File: src/rtl/ysyx_24120013_ifu_pkg.sv
// Shared definitions for the instruction fetch unit: state encodings,
// reset PC, nop encoding and an alignment helper.
package ysyx_24120013_ifu_pkg;

  typedef enum logic [2:0] {
    ST_REQ      = 3'd0,
    ST_WAIT_RSP = 3'd1,
    ST_HOLD     = 3'd2,
    ST_WAIT_NPC = 3'd3,
    ST_FAULT    = 3'd4
  } ifu_state_e;

  localparam logic [31:0] IFU_RESET_PC = 32'h8000_0000;
  localparam logic [31:0] IFU_NOP      = 32'h0000_0013;

  // Instructions are word aligned; any low address bit set is a fault.
  function automatic logic is_misaligned(input logic [1:0] lsb);
    return lsb != 2'b00;
  endfunction

endpackage

File: src/rtl/ysyx_24120013_ifu_reg.sv
// Generic register with synchronous active-high reset and write enable.
module ysyx_24120013_Reg #(
  parameter int               WIDTH     = 32,
  parameter logic [WIDTH-1:0] RESET_VAL = '0
) (
  input  logic             clk,
  input  logic             rst,
  input  logic             i_wen,
  input  logic [WIDTH-1:0] i_d,
  output logic [WIDTH-1:0] o_q
);

  logic [WIDTH-1:0] r_q;

  // Reset has priority over the write enable.
  always_ff @(posedge clk) begin
    if (rst)        r_q <= RESET_VAL;
    else if (i_wen) r_q <= i_d;
  end

  assign o_q = r_q;

endmodule

File: src/rtl/ysyx_24120013_ifu.sv
// Instruction fetch unit: one outstanding fetch, holds the instruction
// until the decoder takes it, then waits for the next PC.
//
// state    | meaning
// ---------+-----------------------------------------------------
// REQ      | request at PC presented to memory
// WAIT_RSP | request accepted, waiting for the response
// HOLD     | instruction offered to the decoder
// WAIT_NPC | instruction taken, waiting for the next PC
// FAULT    | bus error or misaligned next PC, sticky until reset
module ysyx_24120013_ifu
  import ysyx_24120013_ifu_pkg::*;
#(
  parameter int                    DATA_WIDTH = 32,
  parameter logic [DATA_WIDTH-1:0] RESET_PC   = IFU_RESET_PC
) (
  input  logic                  clk,
  input  logic                  rst,
  output logic                  imem_req_valid,
  input  logic                  imem_req_ready,
  output logic [DATA_WIDTH-1:0] imem_req_addr,
  input  logic                  imem_rsp_valid,
  input  logic [DATA_WIDTH-1:0] imem_rsp_data,
  input  logic                  imem_rsp_err,
  output logic                  inst_valid,
  input  logic                  inst_ready,
  output logic [31:0]           inst,
  output logic [DATA_WIDTH-1:0] inst_pc,
  input  logic                  npc_valid,
  input  logic [DATA_WIDTH-1:0] npc,
  output logic                  fetch_fault,
  output logic [31:0]           fetch_cnt
);

  ifu_state_e            r_state;
  ifu_state_e            w_state_nxt;
  logic [31:0]           r_inst;
  logic [DATA_WIDTH-1:0] r_inst_pc;
  logic [31:0]           r_fetch_cnt;
  logic [DATA_WIDTH-1:0] w_pc;
  logic                  w_inst_fire;
  logic                  w_npc_take;
  logic                  w_npc_bad;
  logic                  w_pc_wen;
  logic                  w_rsp_ok;

  assign w_inst_fire = (r_state == ST_HOLD) && inst_ready;
  // The next PC is only consumed once the current instruction has been taken.
  assign w_npc_take  = npc_valid && ((r_state == ST_WAIT_NPC) || w_inst_fire);
  assign w_npc_bad   = is_misaligned(npc[1:0]);
  assign w_pc_wen    = w_npc_take && !w_npc_bad;
  assign w_rsp_ok    = (r_state == ST_WAIT_RSP) && imem_rsp_valid && !imem_rsp_err;

  ysyx_24120013_Reg #(
    .WIDTH     (DATA_WIDTH),
    .RESET_VAL (RESET_PC)
  ) u_pc (
    .clk   (clk),
    .rst   (rst),
    .i_wen (w_pc_wen),
    .i_d   (npc),
    .o_q   (w_pc)
  );

  // State register.
  always_ff @(posedge clk) begin
    if (rst) r_state <= ST_REQ;
    else     r_state <= w_state_nxt;
  end

  // Next-state logic.
  always_comb begin
    w_state_nxt = r_state;
    case (r_state)
      ST_REQ:      if (imem_req_ready) w_state_nxt = ST_WAIT_RSP;
      ST_WAIT_RSP: if (imem_rsp_valid) w_state_nxt = imem_rsp_err ? ST_FAULT : ST_HOLD;
      ST_HOLD: begin
        if (inst_ready) begin
          if (npc_valid) w_state_nxt = w_npc_bad ? ST_FAULT : ST_REQ;
          else           w_state_nxt = ST_WAIT_NPC;
        end
      end
      ST_WAIT_NPC: if (npc_valid) w_state_nxt = w_npc_bad ? ST_FAULT : ST_REQ;
      ST_FAULT:    w_state_nxt = ST_FAULT;
      default:     w_state_nxt = ST_FAULT;
    endcase
  end

  // Instruction capture and accepted-instruction counter.
  always_ff @(posedge clk) begin
    if (rst) begin
      r_inst      <= IFU_NOP;
      r_inst_pc   <= RESET_PC;
      r_fetch_cnt <= '0;
    end else begin
      if (w_rsp_ok) begin
        r_inst    <= imem_rsp_data[31:0];
        r_inst_pc <= w_pc;
      end
      if (w_inst_fire) r_fetch_cnt <= r_fetch_cnt + 32'd1;
    end
  end

  // Handshake outputs are forced low while reset is held.
  assign imem_req_valid = !rst && (r_state == ST_REQ);
  assign inst_valid     = !rst && (r_state == ST_HOLD);
  assign fetch_fault    = !rst && (r_state == ST_FAULT);
  assign imem_req_addr  = w_pc;
  assign inst           = r_inst;
  assign inst_pc        = r_inst_pc;
  assign fetch_cnt      = r_fetch_cnt;

endmodule

File: config.mk
export PLATFORM = asap7
export DESIGN_NAME = ysyx_24120013_ifu
export DESIGN_NICKNAME = d
export VERILOG_FILES = /design/src/rtl/ysyx_24120013_ifu_pkg.sv /design/src/rtl/ysyx_24120013_ifu_reg.sv /design/src/rtl/ysyx_24120013_ifu.sv
export SDC_FILE = /design/constraint.sdc
export NUM_CORES = 1
export LEC_CHECK = 0
export ABC_AREA = 1
export BUFFER_PORTS_ARGS = -buffer_cell BUFx2_ASAP7_75t_R
export CELL_PAD_IN_SITES_DETAIL_PLACEMENT = 1
export CELL_PAD_IN_SITES_GLOBAL_PLACEMENT = 1
export CORE_MARGIN = 1.2
export CORE_UTILIZATION = 38
export CORNER = BC
export DETAILED_ROUTE_END_ITERATION = 8
export PLACE_DENSITY = 0.8
export SLEW_MARGIN = 40
export SYNTH_ARGS = -nofsm -noshare
export SYNTH_HDL_FRONTEND = slang
export SYNTH_HIERARCHICAL = 1
export SYNTH_MINIMUM_KEEP_SIZE = 0
export SYNTH_SLANG_ARGS = --single-unit
File: constraint.sdc
# times in ps, capacitances in fF
create_clock -name clk -period 200 [get_ports clk]
set_clock_uncertainty 5 [all_clocks]
set_input_delay 20 -clock clk [delete_from_list [all_inputs] [get_ports clk]]
set_output_delay 20 -clock clk [all_outputs]
set_load 1 [all_outputs]
# == Yosys cells after proc, flatten, opt, wreduce, memory -nomap -nowiden ==
# Index checks and enable logic that the tools add are counted.
# word_totals
regBits,131
inputBits,71
output_inout_bits,131
elab_cells,37
# classes
add_sub_neg,1
eq_ne,8
n_mux,8
n_reduce_logical,15
# op_table
op,n
"adder 32 x 1 -> 32 bit, second input constant",1
two-way mux 3 bit,7
one-hot mux 3 bit (4 select lines),1
logical AND 1 bit,8
"inequality test 2 bit, second input constant",4
"equality test 3 x 2 -> 1 bit, second input constant",2
AND reduction 4 bit,1
"equality test 3 x 1 -> 1 bit, second input constant",1
"equality test 3 bit, second input constant",1
zero test 1 bit,3
zero test 3 bit,1
nonzero test 2 bit,1
logical OR 1 bit,1

# == Longest topological paths before layout ==
# Gate-level depths: netlist (run 1).
# depth
ltp_word,5
depth_mapped,10
ltp_nobuf,8

# == Cells and area by module ==
# The synthesis (run 1) kept the hierarchy.
# by_module_without_submodules
mod,instances,cells_each,area_per_inst_um2
ysyx_24120013_ifu,1,613,77.245
ysyx_24120013_Reg,1,172,25.675

# == Least setup slack after synthesis (run 1) ==
# No wires, ideal clock.
# synth_path
path_type,reg-to-reg
start,register r_state[2]
end,"register u_pc.r_q[10], in the netlist u_pc/o_q[10]"
arrival_ps,192.3
t_required_ps,179.7
path_slack_ps,-12.7
path_stages_with_launch,11
path_buffers,3
period_less_slack_ps,212.7
path_cell_list,DFFHQNx1 NAND2x2 NOR3x1 BUFx6f OAI21x1 INVx1 BUFx12f INVx8 BUFx12f NOR2x2 NOR2x2
# synth_between
elab_chain_len,5
# synth_lines
element,line,text
from (decl),ysyx_24120013_ifu.sv:35,ifu_state_e r_state;
from (signal assigned),ysyx_24120013_ifu.sv:68,else r_state <= w_state_nxt;
equality test 3 x 2 -> 1 bit,ysyx_24120013_ifu.sv:47,assign w_inst_fire = (r_state == ST_HOLD) && inst_ready;
logical AND 1 bit,ysyx_24120013_ifu.sv:47,
logical OR 1 bit (*),ysyx_24120013_ifu.sv:49,assign w_npc_take = npc_valid && ((r_state == ST_WAIT_NPC) || w_inst_fire);
logical AND 1 bit (*),ysyx_24120013_ifu.sv:49,
logical AND 1 bit (*),ysyx_24120013_ifu.sv:51,assign w_pc_wen = w_npc_take && !w_npc_bad;
via w_pc_wen,ysyx_24120013_ifu.sv:44,logic w_pc_wen;
to (signal assigned),ysyx_24120013_ifu_reg.sv:18,else if (i_wen) r_q <= i_d;
to (decl),ysyx_24120013_ifu_reg.sv:13,logic [WIDTH-1:0] r_q;
# Mark *: on every way through the listed nets, which the timed path passes. The rest lies on a longest branch.
# A chain may end at the register's enable or synchronous reset.

# == Worst setup path in the final report (run 1) ==
# layout_path
start,register r_state[2]
end,"register u_pc.r_q[21], in the netlist u_pc/o_q[21]"
# The elaborated chain is that of the path after synthesis.

==> results.tsv, run 1 <==
metric	value	unit
outcome	finished, final reports clean	
part of the cycle the worst path needs	99.6	%
Routed Antenna Nets	0	
M2 WL	1060	um
Total Power	3.19	mW
xor/xnor share of the synthesized area	0	%
Global Route Usage Sum	9.82	%
Sw Share	29.4	%
synthesized netlist cell count	785	
Power Dens Cells	22000	nW/um^2
Yosys cell types	29	
Clock Sinks	131	
die area	356	um^2
final WL	2920	um
final core utilization	54.8	%
max_cap viols	0	
f_max	5020	MHz
ratio of cells with drive above 1 in the final layout	48.7	%
core footprint	265	um^2
Layout area overhead	41.2	%
cts bufs inserted	17	
Slew HR	36.4	%
DR WL M4	244	um
R2R Setup Slk	0.9	ps
WP data arrival	247	ps
CP Capture Type	flip-flop	
Vias/cell	6.02	
nets@finish	1297	
Placer Congestion	0.543	
# diodes	0	
largest net degree at the start of global routing	65	
combinational share of power	22.6	%
power share of the clock group	39.3	%
area leader, netlist	DFFHQNx1	
Hold Path Class	input pin to flip-flop	
Fin Hold WS	1.98	ps
sequential fraction of the synthesis area	37.1	%
remaining routing DRC violations	0	
total gr overflow	0	
number of global-route vias before repair	8472	
root buffer cell	BUFx4	
worst-skew pair later-pin latency	63	ps
worst endpoint required time	248	ps
crit path from	r_state[2]	
RSZ-0062 raised after global routing	true	
complex-gate fraction of the synthesized area	19.9	%
Clock transition at path regs	16	ps
highest metal used	M5	
Seq pwr share	38.1	%
Avg Inst Size Synth	0.131	um^2
CP max FO	5	
Post-Syn Area	103	um^2
Synth top area share	37.1	%
DR pass1 iterations	4	
endpoints failing setup	0	
area of the multi-input gates	53.3	um^2
via count	8177	
Tightest Pin Transition	203	ps
H-tree depth	4	
first-pass GRT wire length	4500	um
Final Max Tran Viols	0	
synth warn	33	
Hold Vio Cnt, Final	0	
Final min period	199	ps
Simple-Gate Fraction of Synth Area	31.2	%
critical path class	flip-flop to flip-flop	
Max Buffers Root-to-Sink	2	
Starting Density	38.8	%
DR WL M3	1520	um
post-synthesis net count	856	
Startpoint Class	flip-flop	
post-route worst setup slack	0.859	ps
wire length per cell	2.15	um
register area	38.2	um^2
P_sw	0.938	mW
Fillers	1941	
number of synthesized register bits	131	
leakage power	88.7	nW
Worst R2R Start	r_state[2]	
CTS tree	built	
CP Capture Point	u_pc/o_q[21]	
main combinational cell family by area after synthesis	simple AND/OR/NAND/NOR gates	
die extent in x	18.9	um
pre-CTS setup slack	3.82	ps
Final TNS setup	0	ps
num rows	60	
largest cells by area after synthesis	DFFHQNx1, NOR2x1, AOI211x1, NOR2x2, INVx1	
die height	18.9	um
internal cell power	2.26	mW
capturing point of the worst reg2reg path	u_pc/o_q[21]	
commonest non-fill, non-tap cell in the layout	BUFx2	
commonest non-fill, non-tap cells in the layout	BUFx2, INVx1, NOR2x1	
I/O Pins	202	
worst r2r path cells	10	
Iter 0 DRT Violations	73	
DP HPWL	1800	um
adder-cell share of the synthesized area	0	%
VDD IR max	8.39	mV
PortBufs	201	
-- power by group through the flow --
stage	logic, mW	clock network [mW]	registers (mW)
finish	0.722	1.25	1.22
global route	0.757	1.30	1.22
CTS	0.678	1.26	1.22
detailed placement	0.546	0	1.25
global placement	0.540	0	1.25
floorplan	0.376	0	1.24
-- registers in the layout, indices dropped and copies added (netlist names) --
name       flops
u_pc/o_q      32
inst          32
inst_pc       32
fetch_cnt     32
r_state        3
-- critical path: stages, from the launching register on --
cell and delay [ps]:
DFFHQNx2 47, NAND2x2 19, BUFx6f 16, NOR3x2 11, OAI21x1 15, INVx3 17, INVx8 11, BUFx6f 15
NOR2x2 5, BUFx2 15, NOR2x2 7
-- how the worst min path moves through the flow --
stage | endpoint | slack, ps | start | cells after the start
2_1_floorplan | u_pc/o_q[31] | 17 | rst | 2
3_3_place_gp | inst[1] | 30 | inst[1] | 1
3_5_place_dp | inst[4] | 30 | inst[4] | 1
4_1_cts | u_pc/o_q[17] | 0.4 | npc[17] | 6
5_1_grt | u_pc/o_q[21] | 1 | npc[21] | 6
6_report | u_pc/o_q[13] | 2 | npc[13] | 6
-- stage by stage --
stage	area, um^2	instances
after floorplan	103	785
after global placement	121	1106
after detailed placement	121	1106
after CTS	143	1351
after global routing	145	1359
final	145	1359
-- area by class of cell --
cell class,count,share of cell area [%]
Clock inverter,11,1.25
Clock buffer,21,3.38
Sequential cell,131,26.3
Tap cell,120,2.41
Inverter,160,5.02
Timing Repair inverter,2,0.110
Timing Repair Buffer,460,24.8
Multi-Input combinational cell,454,36.7
-- logic make-up (layout without fill, tap and decap cells) --
group	Yosys count	after routing
buf+inv	200	654
compound gates	148	148
simple gates	306	306
flops	131	131
-- per-layer routing --
| layer | up-vias | track usage (%) |
|---|---|---|
| M1 | 3295 | - |
| M2 | 4402 | 19.4 |
| M3 | 369 | 21.4 |
| M4 | 111 | 4.19 |
| M5 | 0 | 2.51 |
| M6 | 0 | 0 |
| M7 | - | 0 |
-- Yosys cell counts --
library cell	count
AND3x4	1
AND2x2	13
BUFx5	2
AOI22x1	2
BUFx12f	4
BUFx2	17
NOR3x1	10
NOR2x2	60
AO21x1	10
AOI211x1	61
AND4x1	1
OR2x2	3
OA21x2	5
OA211x2	2
INVx1	153
OAI21x1	54
INVx3	3
NAND3x1	9
NAND2x1	50
INVx2	3
DFFHQNx1	131
INVx8	1
NOR2x1	140
BUFx6f	11
AO22x1	1
AOI21x1	13
NAND2x2	6
AND3x1	13
BUFx4f	6
-- what timing repair did --
item / CTS / global route
hold endpoints to repair: 81 / 0
setup endpoints to repair: 2 / 98
hold buffers: 209 / 0
resized for setup: 6 / 28
setup buffers: 6 / 6
pin swaps: 1 / 3
gates cloned: 0 / 2
No activity file was read; power rests on OpenSTA's default activity.
==> run 2, diff against run 1 <==
--- a/config.mk
+++ b/config.mk
@@ -9,11 +9,10 @@
 export BUFFER_PORTS_ARGS = -buffer_cell BUFx2_ASAP7_75t_R
 export CELL_PAD_IN_SITES_DETAIL_PLACEMENT = 1
 export CELL_PAD_IN_SITES_GLOBAL_PLACEMENT = 1
-export CORE_MARGIN = 1.2
 export CORE_UTILIZATION = 38
 export CORNER = BC
 export DETAILED_ROUTE_END_ITERATION = 8
-export PLACE_DENSITY = 0.8
+export PLACE_DENSITY_LB_ADDON = 0.1
 export SLEW_MARGIN = 40
 export SYNTH_ARGS = -nofsm -noshare
 export SYNTH_HDL_FRONTEND = slang
==> constraint.sdc (replaced) <==
# times in ps, capacitances in fF
create_clock -name clk -period 200 [get_ports clk]
set_clock_uncertainty 5 [all_clocks]
set_input_delay 10 -clock clk [delete_from_list [all_inputs] [get_ports clk]]
set_output_delay 10 -clock clk [all_outputs]
set_load 1 [all_outputs]
==> run 2 against run 1 <==
  * Die area decreased by 4.2%
  * Final cell count is 6.0% higher
  * Sequential share of layout area decreased by 1.4 points
  * Power increased by 0.26%
  * First-iteration DRC count is 6.8% higher
  * Utilization is 3.0 points higher
  * Register-to-register slack gained 2 ps
  * Sequential cell count stayed put
  * Largest cell class unchanged
  * Largest power group is now registers
==> results.tsv, run 2 (synthesis gave the netlist of run 1 again) <==
metric	value	unit
outcome	finished, final reports clean	
DP HPWL	1760	um
nets@finish	1380	
combinational share of power	25.6	%
Routed Antenna Nets	0	
Clock transition at path regs	13	ps
endpoints failing setup	0	
PortBufs	201	
total gr overflow	0	
Hold Path Class	input pin to flip-flop	
worst-skew pair later-pin latency	63	ps
Hold Vio Cnt, Final	0	
Vias/cell	5.90	
root buffer cell	BUFx4	
CP max FO	14	
die height	18.5	um
critical path class	flip-flop to flip-flop	
die extent in x	18.5	um
wire length per cell	2.12	um
CTS tree	built	
Tightest Pin Transition	128	ps
num rows	60	
CP Capture Type	flip-flop	
Iter 0 DRT Violations	78	
DR pass1 iterations	4	
leakage power	97.7	nW
Final min period	197	ps
part of the cycle the worst path needs	98.6	%
Placer Congestion	0.550	
worst endpoint required time	242	ps
final WL	3050	um
max_cap viols	0	
commonest non-fill, non-tap cell in the layout	BUFx2	
Startpoint Class	flip-flop	
Final Max Tran Viols	0	
pre-CTS setup slack	4.36	ps
f_max	5070	MHz
Power Dens Cells	20800	nW/um^2
Final TNS setup	0	ps
Layout area overhead	49.3	%
internal cell power	2.26	mW
Max Buffers Root-to-Sink	2	
largest net degree at the start of global routing	39	
via count	8509	
first-pass GRT wire length	4250	um
P_sw	0.937	mW
Seq pwr share	38.1	%
die area	341	um^2
Sw Share	29.3	%
WP data arrival	239	ps
power share of the clock group	36.4	%
Slew HR	59.9	%
RSZ-0062 raised after global routing	true	
cts bufs inserted	17	
remaining routing DRC violations	0	
ratio of cells with drive above 1 in the final layout	52.1	%
number of global-route vias before repair	8332	
register area	38.2	um^2
core footprint	266	um^2
area of the multi-input gates	53.7	um^2
post-route worst setup slack	2.83	ps
commonest non-fill, non-tap cells in the layout	BUFx2, INVx1, NOR2x1	
I/O Pins	202	
Fillers	2052	
Clock Sinks	131	
Global Route Usage Sum	9.74	%
Starting Density	38.7	%
# diodes	0	
H-tree depth	4	
VDD IR max	8.69	mV
## run 2: stage by stage
| stage | power (mW) | utilization (%) | cells | hold slack [ps] | instance area [um^2] |
|---|---|---|---|---|---|
| 2_1_floorplan | 1.62 | - | 785 | 6.75 | 103 |
| 3_3_place_gp | 1.80 | 45.7 | 1112 | 21.1 | 122 |
| 3_5_place_dp | 1.80 | 45.7 | 1112 | 21.2 | 122 |
| 4_1_cts | 3.08 | 54.5 | 1376 | -19.9 | 145 |
| 5_1_grt | 3.29 | 57.8 | 1441 | 1.31 | 154 |
| 6_report | 3.20 | 57.8 | 1441 | 4.11 | 154 |
## run 2: critical path, stage by stage, from the launching register on
cell	delay, ps
DFFHQNx2	48
BUFx6f	17
AND3x4	20
AND3x4	21
INVx8	11
BUFx12f	21
NOR2x1	9
AOI211x1	13
## run 2: per-layer routing
layer	wire, um	global-route usage, %	share of wire, %	up-vias
M3	1560	20.0	51	366
M1	-	-	-	3459
M2	1160	21.0	38	4560
M6	0	0	0	0
M7	0	0	0	-
M5	109	2.69	3.6	0
M4	217	3.78	7.1	124
## run 2: path summary, 6_finish.rpt
path	start	cells past startpoint	slack [ps]	endpoint
min reg2reg	inst[4]	1	30	inst[4]
max reg2reg	r_state[2]	7	3	inst[5]
min	imem_rsp_data[1]	7	4	inst[1]
max	r_state[2]	7	3	inst[5]
## run 2: what timing repair did
| item | in CTS | in global routing |
|---|---|---|
| hold buffers | 230 | 48 |
| setup endpoints to repair | 2 | 97 |
| resized for setup | 4 | 56 |
| setup buffers | 3 | 10 |
| gates cloned | 0 | 7 |
| hold endpoints to repair | 108 | 28 |
| pin swaps | 1 | 5 |
## run 2: layout make-up
type                    instances  area share (%)
repair buffers                544            29.0
multi-input cells             454            34.9
flip-flops and latches        131            24.9
well taps                     120            2.28
clock inverters                10            1.06
clock buffers                  21            2.96
inverters                     160            4.79
repair inverters                1          0.0759
## run 2: power groups by stage
stage               registers, mW  clock network [mW]  logic [mW]
floorplan                    1.24                   0       0.376
global placement             1.25                   0       0.547
detailed placement           1.25                   0       0.549
CTS                          1.22                1.17       0.692
global route                 1.22                1.21       0.858
finish                       1.22                1.16       0.819
